==> config.mk <==
export PLATFORM = asap7
export DESIGN_NAME = rr_arb_mux_4b_8to1
export DESIGN_NICKNAME = d
export VERILOG_FILES = /design/src/rtl/rr_arb_mux_pkg.sv /design/src/rtl/rr_arb_8.sv /design/src/rtl/rr_arb_mux_4b_8to1.sv
export SDC_FILE = /design/constraint.sdc
export NUM_CORES = 1
export LEC_CHECK = 0
export BUFFER_PORTS_ARGS = -buffer_cell BUFx2_ASAP7_75t_R
export CORE_ASPECT_RATIO = 1.5
export CORE_MARGIN = 0.75
export CORE_UTILIZATION = 40
export CORNER = BC
export CTS_CLUSTER_SIZE = 12
export DETAILED_ROUTE_END_ITERATION = 8
export MAX_ROUTING_LAYER = M5
export PLACE_DENSITY = 0.71
export SLEW_MARGIN = 20
export SYNTH_ARGS = -nofsm -noshare
export SYNTH_HDL_FRONTEND = slang
export SYNTH_SLANG_ARGS = --single-unit
export TNS_END_PERCENT = 50
==> constraint.sdc <==
# times in ps, capacitances in fF
create_clock -name clk -period 1120 [get_ports clk]
set_input_delay 56 -clock clk [delete_from_list [all_inputs] [get_ports clk]]
set_output_delay 56 -clock clk [all_outputs]
set_load 2 [all_outputs]
==> src/rtl/rr_arb_mux_pkg.sv <==
// Shared types and sizes for the round-robin 8:1 arbitrated mux.
//   NUM_REQ   - number of requesters sharing the datapath
//   SEL_BITS  - width of a requester index
//   sel_t     - requester index / priority pointer
//   req_vec_t - one bit per requester (valid / ready vectors)
package rr_arb_mux_pkg;

  localparam int NUM_REQ  = 8;
  localparam int SEL_BITS = 3;

  typedef logic [SEL_BITS-1:0] sel_t;
  typedef logic [NUM_REQ-1:0]  req_vec_t;

endpackage

==> src/rtl/rr_arb_8.sv <==
// Combinational 8-way round-robin arbiter.
// Ports:
//   reqs    - request vector, bit i = requester i wants service
//   ptr     - index of the requester with highest priority this cycle
//   gnt_val - at least one request is present
//   gnt_idx - winning requester (first request at or after ptr, wrapping)
// The request vector is rotated so that ptr lands on bit 0, a fixed
// lowest-index-first search picks the winner, and the result is rotated
// back by adding ptr (the 3-bit add wraps 7->0 naturally).
module rr_arb_8
  import rr_arb_mux_pkg::*;
(
  input  req_vec_t reqs,
  input  sel_t     ptr,
  output logic     gnt_val,
  output sel_t     gnt_idx
);

  req_vec_t rot;
  sel_t     first;

  genvar gi;
  generate
    for (gi = 0; gi < NUM_REQ; gi++) begin : g_rot
      // Index arithmetic is 3 bits wide, so it wraps modulo 8.
      assign rot[gi] = reqs[sel_t'(gi) + ptr];
    end
  endgenerate

  always_comb begin
    first = '0;
    // Scan downward so the lowest set bit is the one left standing.
    for (int i = NUM_REQ - 1; i >= 0; i--) begin
      if (rot[i]) first = sel_t'(i);
    end
  end

  assign gnt_val = |reqs;
  assign gnt_idx = first + ptr;

endmodule

==> src/rtl/rr_arb_mux_4b_8to1.sv <==
// Round-robin scheduler sharing one 8:1 mux among eight requesters, with a
// one-entry registered output stage on a val/rdy handshake.
// Ports:
//   clk, reset      - clock and synchronous active-high reset
//   in_val[7:0]     - requester i has valid data on in<i>
//   in_rdy[7:0]     - one-hot (or zero) acceptance of the winning requester
//   in0 .. in7      - requester data, p_nbits each
//   out_val         - output register holds valid data
//   out_rdy         - consumer takes out this cycle
//   out_sel         - index of the requester whose data is in out
//   out             - registered mux output
module rr_arb_mux_4b_8to1
  import rr_arb_mux_pkg::*;
#(
  parameter int p_nbits = 4
) (
  input  logic               clk,
  input  logic               reset,
  input  logic [7:0]         in_val,
  output logic [7:0]         in_rdy,
  input  logic [p_nbits-1:0] in0,
  input  logic [p_nbits-1:0] in1,
  input  logic [p_nbits-1:0] in2,
  input  logic [p_nbits-1:0] in3,
  input  logic [p_nbits-1:0] in4,
  input  logic [p_nbits-1:0] in5,
  input  logic [p_nbits-1:0] in6,
  input  logic [p_nbits-1:0] in7,
  output logic               out_val,
  input  logic               out_rdy,
  output logic [2:0]         out_sel,
  output logic [p_nbits-1:0] out
);

  logic [p_nbits-1:0] in_arr [NUM_REQ];
  logic [p_nbits-1:0] mux_out;

  logic [p_nbits-1:0] out_reg;
  sel_t               out_sel_reg;
  logic               out_val_reg;
  sel_t               ptr_reg;
  sel_t               ptr_next;

  logic gnt_val;
  sel_t gnt_idx;
  logic free;
  logic grant;

  assign in_arr[0] = in0;
  assign in_arr[1] = in1;
  assign in_arr[2] = in2;
  assign in_arr[3] = in3;
  assign in_arr[4] = in4;
  assign in_arr[5] = in5;
  assign in_arr[6] = in6;
  assign in_arr[7] = in7;

  rr_arb_8 u_arb (
    .reqs    (in_val),
    .ptr     (ptr_reg),
    .gnt_val (gnt_val),
    .gnt_idx (gnt_idx)
  );

  assign mux_out  = in_arr[gnt_idx];
  assign ptr_next = gnt_idx + sel_t'(1);

  // The stage can take new data when empty or when it drains this cycle,
  // which is what makes back-to-back transfers bubble-free.
  assign free  = !out_val_reg || out_rdy;
  assign grant = free && !reset && gnt_val;

  genvar gi;
  generate
    for (gi = 0; gi < NUM_REQ; gi++) begin : g_rdy
      assign in_rdy[gi] = grant && (gnt_idx == sel_t'(gi));
    end
  endgenerate

  always_ff @(posedge clk) begin
    if (reset) begin
      out_reg     <= '0;
      out_sel_reg <= '0;
      out_val_reg <= 1'b0;
      ptr_reg     <= '0;
    end else if (grant) begin
      out_reg     <= mux_out;
      out_sel_reg <= gnt_idx;
      out_val_reg <= 1'b1;
      ptr_reg     <= ptr_next;
    end else if (free) begin
      // Drained (or already empty) with nothing to load: data, index and
      // pointer are left as they were.
      out_val_reg <= 1'b0;
    end
  end

  assign out     = out_reg;
  assign out_sel = out_sel_reg;
  assign out_val = out_val_reg;

endmodule

* Yosys cells after proc, flatten, opt, wreduce, memory -nomap -nowiden
Index checks and enable logic that the tools add are counted.
Word-level totals: flip-flop bits (word level) 11, input port bits 43, word-level logic and storage cells 75
Operators by class: add/sub/neg operators 9, magnitude comparators 9, equal/unequal tests 7, mux-type cells 29, bitwise gates (word level) 1, reduce and logical (&&, ||, !) cells 16
Operator list (count):
- $lt A3 B4 Y1 const B | 8
- $bmux W1 S3 | 8
- $mux W3 | 8
- $add A3 B3 Y3 const A | 4
- $bmux W4 S3 | 1
- $eq A3 B3 Y1 const B | 4
- $logic_and A1 B1 Y1 | 10
- $mux W1 | 10
- $mux W4 | 2
- $reduce_or A8 Y1 | 1
- $add A2 B3 Y3 const A | 2
- $eq A3 B2 Y1 const B | 2
- $ge A4 B4 Y1 const B | 1
- $not A3 Y4 | 1
- $add A1 B3 Y3 const A | 1
- $add A3 B1 Y3 const B | 1
- $add A3 B3 Y3 | 1
- $eq A3 B1 Y1 const B | 1
- $logic_not A3 Y1 | 1
- $logic_not A1 Y1 | 2
- $reduce_bool A2 Y1 | 1
- $logic_or A1 B1 Y1 | 1

* Depth between registers and ports, before layout
Gate-level depths: netlist of run 1.
depth after elaboration 16, mapped depth 17

* By module
Synthesis of run 1 repeated with hierarchy kept, for this count alone.
Unflattened totals: cell total of the unflattened synthesis 235, area, all modules 24.976 um^2
By module, submodules not included:
- rr_arb_mux_4b_8to1 | times used 1, cells each 129, area an instance 13.589 um^2, seq. area each 3.208 um^2
- rr_arb_8 | times used 1, cells each 106, area an instance 11.387 um^2, seq. area each 0.000 um^2

* Least setup slack after synthesis of run 1
Ideal clock, no wire load.
path type register to register, start point register ptr_reg[1], end point register out_reg[3] (netlist: out[3]), library setup time 6.8 ps, arrival 401.8 ps, data required time 1113.2 ps, path slack 711.3 ps, cell stages (with the launch flop) 18, buffers on the path 3, period minus slack after synthesis 408.7 ps, cell sequence DFFHQNx1 -> BUFx12f -> AND2x4 -> XNOR2x2 -> OR3x2 -> AO211x2 -> AO211x2 -> AO21x1 -> INVx1 -> FAx1 -> BUFx2 -> INVx1 -> BUFx2 -> OR3x1 -> AO22x1 -> OA211x2 -> AO32x1 -> OR2x2
Between the ends: cells in the longest elaborated chain, start to end 16
Ends and longest elaborated chain:
- start, declared | line rr_arb_mux_4b_8to1.sv:41 | sel_t ptr_reg;
- start signal, assigned | line rr_arb_mux_4b_8to1.sv:90 | ptr_reg <= ptr_next;
- $add A3 B3 Y3 | line rr_arb_8.sv:26 | assign rot[gi] = reqs[sel_t'(gi) + ptr];
- $bmux W1 S3 | line rr_arb_8.sv:26
- $mux W1 (not written as such) | line rr_arb_8.sv:26
- $mux W3 (8 in series) | line rr_arb_8.sv:34 | if (rot[i]) first = sel_t'(i);
- $add A3 B3 Y3 (*) | line rr_arb_8.sv:39 | assign gnt_idx = first + ptr;
- $not A3 Y4 (not written as such) (*) | line rr_arb_mux_4b_8to1.sv:65 | assign mux_out = in_arr[gnt_idx];
- $bmux W4 S3 (*) | line rr_arb_mux_4b_8to1.sv:65
- $mux W4 (not written as such) (*) (2 in series) | line rr_arb_mux_4b_8to1.sv:65
- end signal, assigned | line rr_arb_mux_4b_8to1.sv:87 | out_reg <= mux_out;
- end, declared | line rr_arb_mux_4b_8to1.sv:38 | logic [p_nbits-1:0] out_reg;
Mark *: on every way between the ends. The rest lies on a longest branch, timed or not. The select of a mux whose other input is x is not followed. A chain may end at the register's enable or synchronous reset.

* Final worst setup path of run 1
start point register ptr_reg[0], end point output port in_rdy[2]
Between the ends: cells in the longest elaborated chain, start to end 14
Ends and longest elaborated chain:
- $add A3 B3 Y3 | line rr_arb_8.sv:26
- $bmux W1 S3 | line rr_arb_8.sv:26
- $mux W1 (not written as such) | line rr_arb_8.sv:26
- $mux W3 (8 in series) | line rr_arb_8.sv:34
- $add A3 B3 Y3 (*) | line rr_arb_8.sv:39
- $eq A3 B2 Y1 (*) | line rr_arb_mux_4b_8to1.sv:76 | assign in_rdy[gi] = grant && (gnt_idx == sel_t'(gi));
- $logic_and A1 B1 Y1 (*) | line rr_arb_mux_4b_8to1.sv:76
- end, declared | line rr_arb_mux_4b_8to1.sv:20 | output logic [7:0] in_rdy,
Marks and branches as above.

==> results of run 1 <==
==> metal layers <==
metal | up-vias | global-route usage, % | part of all wire, %
M1 | 1083 | - | -
M2 | 1341 | 14.7 | 33
M3 | 162 | 19.6 | 56
M4 | 40 | 0.894 | 6.5
M5 | 0 | 2.95 | 4.6
M6 | 0 | - | 0
M7 | - | - | 0
==> through the flow <==
stage	setup WS [ps]	utilization, %	cell area [µm²]	hold WS (ps)	std cells
after floorplan	711	-	29.9	43.9	274
after global placement	533	48.1	34.6	45.1	390
after detailed placement	525	48.1	34.6	44.9	390
after CTS	508	48.5	34.9	39.6	394
after global routing	479	48.5	34.9	39.6	394
final	501	48.5	34.9	39.6	394
==> power groups by stage <==
stage          Combinational (mW)  Clock (mW)  Sequential (mW)
2_1_floorplan               0.295           0           0.0298
5_1_grt                     0.321      0.0109           0.0391
3_5_place_dp                0.307           0           0.0390
4_1_cts                     0.307      0.0104           0.0384
3_3_place_gp                0.305           0           0.0388
6_report                    0.308      0.0104           0.0383
==> cell usage in the layout, fill, tap and decap left out, types with 2 or more instances in the layout <==
cell type and n:
AND2x2_ASAP7_75t_R 25, AND3x1_ASAP7_75t_R 8, AND4x1_ASAP7_75t_R 8, AND5x1_ASAP7_75t_R 5, AO211x2_ASAP7_75t_R 4, AO21x1_ASAP7_75t_R 10
AO221x1_ASAP7_75t_R 2, AO22x1_ASAP7_75t_R 5, AOI211x1_ASAP7_75t_R 3, AOI21x1_ASAP7_75t_R 2, AOI22x1_ASAP7_75t_R 4, BUFx2_ASAP7_75t_R 62
DFFHQNx1_ASAP7_75t_R 11, INVx1_ASAP7_75t_R 26, NAND2x1_ASAP7_75t_R 19, NAND2x2_ASAP7_75t_R 2, NOR2x1_ASAP7_75t_R 5, NOR3x1_ASAP7_75t_R 8
OA211x2_ASAP7_75t_R 29, OA21x2_ASAP7_75t_R 6, OAI21x1_ASAP7_75t_R 5, OR2x2_ASAP7_75t_R 13, OR3x1_ASAP7_75t_R 33, OR3x2_ASAP7_75t_R 2
OR4x1_ASAP7_75t_R 5, XNOR2x2_ASAP7_75t_R 8
==> kinds of logic after synthesis <==
kind of cell / after synthesis / share of synthesized area [%]
AO/OA/AOI/OAI: 73 / 30.6
XOR/XNOR: 9 / 4.83
adder cells (fa/ha/maj): 1 / 0.683
buffers and inverters: 45 / 9.80
flip-flops: 11 / 10.7
AND/OR/NAND/NOR: 135 / 43.3
==> final cells by class <==
cell class | instances | area [µm²]
Fill cell | 401 | 37.1
Multi-Input combinational cell | 218 | 23.8
Timing Repair Buffer | 59 | 4.32
Sequential cell | 11 | 3.21
Tap cell | 76 | 2.22
Inverter | 26 | 1.14
Clock buffer | 4 | 0.292
==> worst reg2reg max path, stage by stage (launching register included) <==
cell and delay, ps:
DFFHQNx1_ASAP7_75t_R 100, INVx1_ASAP7_75t_R 92, OA211x2_ASAP7_75t_R 62, OR3x1_ASAP7_75t_R 26, NAND2x1_ASAP7_75t_R 19, OAI21x1_ASAP7_75t_R 32
AO21x1_ASAP7_75t_R 40, INVx1_ASAP7_75t_R 17, FAx1_ASAP7_75t_R 31, BUFx3_ASAP7_75t_R 35, INVx1_ASAP7_75t_R 35, OR3x1_ASAP7_75t_R 28
AO22x1_ASAP7_75t_R 18, OA211x2_ASAP7_75t_R 27, AO32x1_ASAP7_75t_R 23, OR2x2_ASAP7_75t_R 16
==> final timing paths <==
path | slack (ps) | depth (start not counted) | end
setup / recovery | 501 | 12 | in_rdy[2]
hold / removal | 40 | 2 | ptr_reg[1]$_SDFFE_PP0P_
setup reg to reg | 520 | 15 | out[3]$_SDFFE_PP0P_
hold reg to reg | 46 | 2 | out_sel[2]$_SDFFE_PP0P_
==> run_results.csv, run 1 <==
group,metric,value,unit
run_status,run_status,"finished clean",
logic_synthesis,synth_nets,318,
routing,antenna_violating_nets_post_route,0,
setup_path,crit_path_end_kind,"output pin",
routing,detail_route.wl_per_cell,1.72,µm
timing,period_needed,619,ps
global_routing,grt_max_degree,32,
clock_network,cts-htree-levels,1,
global_routing,wire_length_of_the_first_global_routing_pass,1.11,mm
clock_network,tritoncts,"built",
logic_synthesis,synthDominantCellAreaShare,11.3,%
power,pwr-share-clk,2.9,%
routing,wl_m4,44,µm
setup_path,crit_arrival,563,ps
timing,timing.fmax,1610,MHz
worst_hold_path,worstHoldStart,"reset",
placed_design,io_buffer_count,58,
setup_path,timing_worst_setup_path_type,"reg -> out",
logic_synthesis,ys_seq_area_share,10.7,%
routing,via_count,2626,
routing,wl_m2,220,µm
setup_path,origin_of_the_critical_flop_to_flop_path,"ptr_reg[0]$_SDFFE_PP0P_",
placed_design,place_hpwl,559,µm
worst_hold_path,min-delay-path-class,"in -> reg",
logic_synthesis,synthMostInstantiatedCell,"OR3x1_ASAP7_75t_R",
routing,drc_errors,0,
setup_path,cpMaxStageDelayCell,"DFFHQNx1_ASAP7_75t_R",
setup_path,timing.critical_path.cells,"INVx1 > OA211x2 > OR3x1 > NAND2x1 > OAI21x1 > AO21x1 > INVx1 > FAx1 > BUFx3 > INVx1 > AND3x1 > BUFx2",
logic_synthesis,yosysWarningCount,1,
logic_synthesis,syn-mean-instance-area,0.109,µm²
logic_synthesis,synth_top_cells_by_count,"OR3x1_ASAP7_75t_R (33), OA211x2_ASAP7_75t_R (29), INVx1_ASAP7_75t_R (26)",
logic_synthesis,synth.ff_latch_count,11,
timing,fin_setup_tns,0,ps
setup_path,timing.critical_path.required,1064,ps
power,post-layout-total-power,0.356,mW
logic_synthesis,async_flop_share,0,%
timing,grt_setup_unrepaired,"false",
setup_path,crit_start,"ptr_reg[0]$_SDFFE_PP0P_",
final_layout,fin_nets,363,
setup_path,worst-path-buf-inv,5,
logic_synthesis,synth.lib_cells_used.distinct,37,
routing,post_drt_via_cell_ratio,6.66,
final_layout,largest_register_ffs,4,
power,max-vdd-ir-drop,2.40,mV
clock_network,post_cts_resized,0,
logic_synthesis,synthCells,274,
setup_path,cp_top_family,"buffers and inverters",
placed_design,gp_routability_congestion,0.642,
routing,routed-wl-m3,378,µm
clock_network,clk_path_buf_depth,2,
clock_network,clkTransAtPathRegs,17,ps
floorplan,placementRows,38,
logic_synthesis,synthDominantAreaCellType,"OA211x2_ASAP7_75t_R",
floorplan,effective_utilization_at_floorplan,41.5,%
clock_network,number_of_buffers_added_by_the_clock_tree_synthesis_step,3,
global_routing,gr-total-overflow,0,
power,power.share.combinational,86.3,%
timing,skew_final,2.16,ps
clock_network,clock_tree.root_cell,"BUFx2_ASAP7_75t_R",
routing,drtPass1Iterations,4,
clock_network,cts.sinks,11,
setup_path,critPathMaxStageDelay,100,ps
power,seq_power_share,10.8,%
timing,final_max_slew_viol_count,0,
power,total_leakage_power,22.6,nW
setup_path,crit_top_cell,"INVx1_ASAP7_75t_R",
clock_network,postCtsSetupBuffers,0,
floorplan,die_y_extent,12.1,µm
floorplan,io_pins,59,
global_routing,global_route.usage.total,10.4,%
floorplan,die_width,8.56,µm
timing,finalCritPeriodShare,55.3,%
timing,final_hold_viol_count,0,
power,internal_power,0.181,mW
clock_network,clk-insertion-delay-late,31,ps
setup_path,critPathMaxFanout,31,
floorplan,die-area,103,µm²
clock_network,cts_hold_buffers_added,0,
power,powerDensity,10200,nW/µm²
final_layout,antennaDiodeCount,0,
logic_synthesis,synth.cell_area,29.9,µm²
run,max-cap-violations,0,
power,power.net_switching,0.176,mW
logic_synthesis,post_synth_main_area_contributors,"OA211x2_ASAP7_75t_R (11%), DFFHQNx1_ASAP7_75t_R (11%), OR3x1_ASAP7_75t_R (9.7%)",
power,power_switching_share,49.3,%
global_routing,first_global_vias,2568,
final_layout,synthToLayoutAreaGrowth,16.8,%
final_layout,final_layout_size_suffix_gt1_share,49.1,%
setup_path,startpoint_type_of_the_worst_setup_path,"flip-flop",
routing,wl,676,µm
timing,max-slew-margin-rel,48.5,%
floorplan,design.core.area,72.0,µm²
logic_synthesis,synth_top_flop_cell,"DFFHQNx1_ASAP7_75t_R",
timing,worst-slew-pin-transition,165,ps
routing,drt_iter0_markers,56,
timing,finalSetupViolations,0,
Power figures use the tool's default switching activity.
==> inputs of run 2 (changes only) <==
ABC_AREA = 1   (was unset)
PLACE_DENSITY = 0.74   (was 0.71)
clock period = 560 ps   (was 1120 ps; I/O delays follow)
==> run 2 against run 1 <==
Non-clock buffer count is 1 higher. Core utilization up 0.39 points. Total power is 74% higher. Critical path depth increased by 9. Area after synthesis fell by 3.6%. Sequential share of layout area is 0.070 points higher. Final cell count rose by 3.6%. Worst setup slack lost 430 ps. Critical endpoint is now in_rdy[7]. Largest power group unchanged. Highest routed layer unchanged.
==> run_results.csv, run 2 <==
group,metric,value,unit
logic_synthesis,synth_adder_area_share,0.708,%
clock_network,cts-htree-levels,1,
setup_path,reg2reg_setup_slack,116,ps
final_layout,synthToLayoutAreaGrowth,20.3,%
timing,skew_final,2.03,ps
timing,worst-slew-pin-transition,105,ps
global_routing,grt_max_degree,20,
clock_network,cts_hold_buffers_added,0,
setup_path,crit_path_end_kind,"output pin",
clock_network,clk-insertion-delay-late,30,ps
final_layout,post_layout_nonfiller_instances,408,
final_layout,largest_register_ffs,4,
timing,timing.fmax,2050,MHz
global_routing,wire_length_of_the_first_global_routing_pass,982,µm
logic_synthesis,synth_top_flop_cell,"DFFHQNx1_ASAP7_75t_R",
setup_path,startpoint_type_of_the_worst_setup_path,"flip-flop",
logic_synthesis,synth.ff_latch_count,11,
placed_design,gp_routability_congestion,0.703,
final_layout,antennaDiodeCount,0,
worst_hold_path,worstHoldStart,"reset",
logic_synthesis,synth_nets,321,
timing,grt_setup_unrepaired,"false",
clock_network,tritoncts,"built",
power,max-vdd-ir-drop,3.86,mV
clock_network,clkTransAtPathRegs,16,ps
final_layout,finish.utilization,48.9,%
routing,via_count,2329,
timing,finalCritPeriodShare,87.0,%
logic_synthesis,synth-compound-area-share,34.7,%
timing,final_max_slew_viol_count,0,
worst_hold_path,hold_depth,2,
power,total_leakage_power,19.9,nW
logic_synthesis,synthDominantAreaCellType,"AOI21x1_ASAP7_75t_R",
routing,post_drt_via_cell_ratio,5.71,
setup_path,crit_arrival,459,ps
clock_network,clock_tree.root_cell,"BUFx2_ASAP7_75t_R",
logic_synthesis,synth.cell_area,28.8,µm²
worst_hold_path,min-delay-path-class,"in -> reg",
global_routing,gr-total-overflow,0,
final_layout,layout.filler_cells,419,
setup_path,timing.critical_path.required,532,ps
routing,drc_errors,0,
routing,drtPass1Iterations,2,
routing,drt_iter0_markers,21,
routing,wl,587,µm
logic_synthesis,async_flop_share,0,%
logic_synthesis,synthDominantCellAreaShare,15.4,%
worst_hold_path,hold_path_end,"out[0]$_SDFFE_PP0P_",
final_layout,fin_nets,377,
clock_network,post_cts_resized,0,
logic_synthesis,synth_top_cells_by_count,"NOR2x1_ASAP7_75t_R (47), INVx1_ASAP7_75t_R (42), AOI21x1_ASAP7_75t_R (38), NAND2x1_ASAP7_75t_R (38), OAI21x1_ASAP7_75t_R (38)",
run,max-cap-violations,0,
timing,period_needed,487,ps
clock_network,number_of_buffers_added_by_the_clock_tree_synthesis_step,3,
floorplan,die_width,8.43,µm
global_routing,global_route.usage.total,10.0,%
floorplan,placementRows,38,
power,post-layout-total-power,0.620,mW
placed_design,io_buffer_count,58,
placed_design,place_hpwl,532,µm
run_status,run_status,"finished clean",
logic_synthesis,syn-mean-instance-area,0.104,µm²
logic_synthesis,synth-xor-area-share,4.50,%
logic_synthesis,synthMostInstantiatedCell,"NOR2x1_ASAP7_75t_R",
logic_synthesis,synth_comb_area_leader,"simple AND/OR/NAND/NOR gates",
floorplan,die-area,100,µm²
final_layout,layout.cells.most_common,"BUFx2_ASAP7_75t_R",
floorplan,io_pins,59,
logic_synthesis,ys_seq_area_share,11.1,%
timing,finalSetupViolations,0,
logic_synthesis,area_fraction_in_and_or_nand_and_nor_cells_after_synthesis,37.8,%
placed_design,placed_cells_incl_taps,404,
logic_synthesis,yosysWarningCount,1,
global_routing,first_global_vias,2340,
setup_path,origin_of_the_critical_flop_to_flop_path,"ptr_reg[0]$_SDFFE_PP0P_",
setup_path,rr_endpoint,"out[3]$_SDFFE_PP0P_",
timing,final_hold_viol_count,0,
timing,fin_setup_tns,0,ps
clock_network,clk_path_buf_depth,2,
clock_network,postCtsSetupBuffers,0,
final_layout,final_layout_size_suffix_gt1_share,28.3,%
final_layout,most-common-layout-cells,"BUFx2_ASAP7_75t_R (62), NOR2x1_ASAP7_75t_R (47), INVx1_ASAP7_75t_R (42)",
setup_path,critPathMaxFanout,11,
setup_path,worst_r2r_path_depth,22,
routing,antenna_violating_nets_post_route,0,
power,powerDensity,17900,nW/µm²
clock_network,cts.sinks,11,
setup_path,timing_worst_setup_path_type,"reg -> out",
logic_synthesis,synthCells,277,
floorplan,die_y_extent,11.9,µm
timing,max-slew-margin-rel,67.3,%
routing,detail_route.wl_per_cell,1.44,µm
floorplan,effective_utilization_at_floorplan,40.6,%
logic_synthesis,synth.lib_cells_used.distinct,29,
floorplan,design.core.area,70.9,µm²
logic_synthesis,post_synth_main_area_contributors,"AOI21x1_ASAP7_75t_R (15%), OAI21x1_ASAP7_75t_R (15%), NOR2x1_ASAP7_75t_R (14%)",
[run 2: cell count changes after synthesis, moves of 7 or more]
cell	change
NOR2x1_ASAP7_75t_R	+42
AO21x1_ASAP7_75t_R	-7
OA211x2_ASAP7_75t_R	-29
NOR3x1_ASAP7_75t_R	-7
OR2x2_ASAP7_75t_R	-13
INVx1_ASAP7_75t_R	+16
OAI21x1_ASAP7_75t_R	+33
NAND2x1_ASAP7_75t_R	+19
AOI21x1_ASAP7_75t_R	+36
AND2x2_ASAP7_75t_R	-16
OR3x1_ASAP7_75t_R	-32
AND4x1_ASAP7_75t_R	-8
BUFx2_ASAP7_75t_R	-8
[run 2: cells by family (layout without fill, tap and decap cells)]
| logic type | after synthesis | after routing |
|---|---|---|
| AO/OA/AOI/OAI | 87 | 87 |
| XOR/XNOR | 8 | 8 |
| adder cells (fa/ha/maj) | 1 | 1 |
| buffers and inverters | 55 | 110 |
| flip-flops | 11 | 11 |
| AND/OR/NAND/NOR | 115 | 115 |
[run 2: how the worst max path moves through the flow]
stage / startpoint / endpoint / slack, ps / cells past startpoint
finish: ptr_reg[0]$_SDFFE_PP0P_ / in_rdy[7] / 73 / 21
floorplan: ptr_reg[0]$_SDFFE_PP0P_ / out[1]$_SDFFE_PP0P_ / 179 / 22
global route: ptr_reg[0]$_SDFFE_PP0P_ / in_rdy[7] / 51 / 21
global placement: ptr_reg[0]$_SDFFE_PP0P_ / in_rdy[7] / 113 / 21
CTS: ptr_reg[0]$_SDFFE_PP0P_ / in_rdy[7] / 72 / 21
detailed placement: ptr_reg[0]$_SDFFE_PP0P_ / in_rdy[7] / 108 / 21
[run 2: power by group]
| part | leakage [nW] | switching, mW | internal, mW |
|---|---|---|---|
| sequential | 1.78 | 0.0114 | 0.0438 |
| combinational | 18.0 | 0.361 | 0.184 |
| clock | 0.174 | 0.0105 | 0.00948 |
| total | 19.9 | 0.383 | 0.237 |
[run 2: per-stage QoR]
step | area [µm²] | hold slack [ps] | setup WS (ps)
after floorplan | 28.8 | 39.9 | 179
after CTS | 34.7 | 13.7 | 71.5
after global placement | 34.4 | 42.6 | 113
after global routing | 34.7 | 13.9 | 51.2
after detailed placement | 34.4 | 43.2 | 108
final | 34.7 | 13.3 | 73.0
[run 2: area by class of cell]
type	instances	area (µm²)	share of cell area, %
Multi-Input combinational cell	211	22.4	64.7
Timing Repair Buffer	60	4.40	12.7
Sequential cell	11	3.21	9.25
Tap cell	76	2.22	6.39
Inverter	46	2.13	6.14
Clock buffer	4	0.292	0.841
[run 2: per-layer routing]
| layer | global-route usage [%] | wire, µm | vias to the layer above |
|---|---|---|---|
| M4 | 1.19 | 37 | 26 |
| M3 | 18.6 | 334 | 116 |
| M7 | - | 0 | - |
| M6 | - | 0 | 0 |
| M1 | - | - | 993 |
| M2 | 14.9 | 196 | 1194 |
| M5 | 1.78 | 20 | 0 |
[run 2: critical path, cell delays in order (launching register included)]
cell and delay (ps):
DFFHQNx1_ASAP7_75t_R 73, INVx2_ASAP7_75t_R 38, NAND2x1_ASAP7_75t_R 25, NAND2x1_ASAP7_75t_R 14, NOR2x1_ASAP7_75t_R 11, AOI21x1_ASAP7_75t_R 10, NAND2x1_ASAP7_75t_R 12, NAND2x1_ASAP7_75t_R 13
INVx1_ASAP7_75t_R 10, OAI21x1_ASAP7_75t_R 8, AOI21x1_ASAP7_75t_R 15, NOR3x1_ASAP7_75t_R 26, FAx1_ASAP7_75t_R 26, XNOR2x2_ASAP7_75t_R 26, INVx1_ASAP7_75t_R 9, NAND2x1_ASAP7_75t_R 10
INVx1_ASAP7_75t_R 7, NOR2x1_ASAP7_75t_R 22, NOR2x2_ASAP7_75t_R 19, INVx1_ASAP7_75t_R 23, NOR2x1_ASAP7_75t_R 10, BUFx2_ASAP7_75t_R 17
==> inputs of run 3 (changes only) <==
CTS_BUF_LIST = BUFx16f_ASAP7_75t_R   (was unset)
==> run 3 against run 2 <==
Core utilization up 1.0 points. Fmax is 0.98% higher. Clock skew decreased by 1.1 ps. Flip-flop and latch count did not move. Worst setup slack better by 4.7 ps. Non-clock buffer count unchanged. Die area unchanged. Largest power group unchanged.
==> run_results.csv, run 3 (synthesis gave the netlist of run 2 again) <==
group,metric,value,unit
floorplan,placementRows,38,
power,max-vdd-ir-drop,3.91,mV
routing,antenna_violating_nets_post_route,0,
final_layout,antennaDiodeCount,0,
setup_path,crit_path_end_kind,"output pin",
clock_network,clk-insertion-delay-late,27,ps
routing,post_drt_via_cell_ratio,5.74,
timing,setup_slack,77.7,ps
floorplan,die-area,100,µm²
clock_network,clock_tree.root_cell,"BUFx16f_ASAP7_75t_R",
routing,drtPass1Iterations,2,
routing,drc_errors,0,
final_layout,final_layout_size_suffix_gt1_share,28.0,%
global_routing,gr-total-overflow,0,
routing,drt_iter0_markers,26,
placed_design,placedInstanceArea,34.4,µm²
placed_design,gp_routability_congestion,0.703,
timing,finalCritPeriodShare,86.1,%
global_routing,wire_length_of_the_first_global_routing_pass,994,µm
final_layout,synthToLayoutAreaGrowth,22.8,%
power,post-layout-total-power,0.665,mW
final_layout,most-common-layout-cells,"BUFx2_ASAP7_75t_R (58), NOR2x1_ASAP7_75t_R (47), INVx1_ASAP7_75t_R (43)",
power,total_leakage_power,20.7,nW
placed_design,place_hpwl,532,µm
setup_path,timing.critical_path.required,532,ps
clock_network,clkTransAtPathRegs,6,ps
final_layout,layout.cell_area.non_filler,35.4,µm²
worst_hold_path,min-delay-path-class,"in -> reg",
floorplan,design.core.area,70.9,µm²
power,powerDensity,18800,nW/µm²
setup_path,crit_arrival,454,ps
floorplan,io_pins,59,
timing,fin_setup_tns,0,ps
clock_network,clk_path_buf_depth,2,
clock_network,number_of_buffers_added_by_the_clock_tree_synthesis_step,3,
setup_path,timing_worst_setup_path_type,"reg -> out",
final_layout,fin_nets,377,
setup_path,startpoint_type_of_the_worst_setup_path,"flip-flop",
routing,detail_route.wl_per_cell,1.46,µm
timing,period_needed,482,ps
timing,worst-slew-pin-transition,105,ps
global_routing,first_global_vias,2353,
clock_network,cts_hold_buffers_added,0,
final_layout,finish.utilization,49.9,%
timing,final_hold_viol_count,0,
placed_design,setup_slack_after_placement,108,ps
global_routing,global_route.usage.total,10.3,%
timing,finalSetupViolations,0,
timing,grt_setup_unrepaired,"false",
floorplan,die_y_extent,11.9,µm
clock_network,postCtsSetupBuffers,0,
timing,timing.fmax,2070,MHz
placed_design,io_buffer_count,58,
timing,final_max_slew_viol_count,0,
final_layout,largest_register_ffs,4,
routing,via_count,2340,
clock_network,post_cts_resized,0,
floorplan,effective_utilization_at_floorplan,40.6,%
clock_network,tritoncts,"built",
final_layout,layout.cells.most_common,"BUFx2_ASAP7_75t_R",
setup_path,reg2reg_setup_slack,116,ps
floorplan,die_width,8.43,µm
run,max-cap-violations,0,
global_routing,grt_max_degree,20,
clock_network,cts-htree-levels,1,
setup_path,critPathMaxFanout,11,
timing,skew_final,0.925,ps
clock_network,cts.sinks,11,
timing,max-slew-margin-rel,67.2,%
run_status,run_status,"finished clean",
routing,wl,596,µm
## run 3: cell count changes in the layout (fill, tap and decap cells not counted)
cell                 change
BUFx16f_ASAP7_75t_R      +3
BUFx2_ASAP7_75t_R        -4
INVx1_ASAP7_75t_R        +1
## run 3: where the power goes
part           total, mW  switching (mW)  internal (mW)
Combinational      0.545           0.362          0.184
Clock             0.0640          0.0149         0.0491
Sequential        0.0558          0.0115         0.0443
Total              0.665           0.388          0.277
## run 3: layer usage
layer	global-route usage [%]	up-vias	routed length (µm)	share of wire, %
M7	-	-	0	0
M6	-	0	0	0
M5	2.17	0	21	3.5
M4	1.58	28	37	6.2
M3	18.8	112	338	57
M2	14.9	1207	199	33
M1	-	993	-	-
## run 3: final cells by class
class / count / area (µm²)
fill: 413 / 35.5
multi-input combinational: 211 / 22.4
timing repair buffer: 60 / 4.40
sequential: 11 / 3.21
tap: 76 / 2.22
inverter: 46 / 2.13
clock buffer: 3 / 0.962
clock inverter: 1 / 0.0437
## run 3: path summary, 6_finish.rpt
path / from / to / cells past startpoint
hold reg to reg: out_sel[1]$_SDFFE_PP0P_ / out_sel[1]$_SDFFE_PP0P_ / 2
setup reg to reg: ptr_reg[0]$_SDFFE_PP0P_ / out[3]$_SDFFE_PP0P_ / 22
hold / removal: reset / out[0]$_SDFFE_PP0P_ / 2
setup / recovery: ptr_reg[0]$_SDFFE_PP0P_ / in_rdy[7] / 21
## run 3: critical path: stages (launching register included)
cell	delay, ps
DFFHQNx1_ASAP7_75t_R	70
INVx2_ASAP7_75t_R	38
NAND2x1_ASAP7_75t_R	25
NAND2x1_ASAP7_75t_R	14
NOR2x1_ASAP7_75t_R	11
AOI21x1_ASAP7_75t_R	10
NAND2x1_ASAP7_75t_R	12
NAND2x1_ASAP7_75t_R	13
INVx1_ASAP7_75t_R	10
OAI21x1_ASAP7_75t_R	8
AOI21x1_ASAP7_75t_R	15
NOR3x1_ASAP7_75t_R	26
FAx1_ASAP7_75t_R	26
XNOR2x2_ASAP7_75t_R	26
INVx1_ASAP7_75t_R	9
NAND2x1_ASAP7_75t_R	10
INVx1_ASAP7_75t_R	7
NOR2x1_ASAP7_75t_R	22
NOR2x2_ASAP7_75t_R	19
INVx1_ASAP7_75t_R	23
NOR2x1_ASAP7_75t_R	11
BUFx2_ASAP7_75t_R	17
## run 3: stage by stage
step	hold slack, ps	std cells
after global routing	19.5	408
final	18.1	408
after global placement	42.6	404
after detailed placement	43.2	404
after floorplan	39.9	277
after CTS	18.4	408
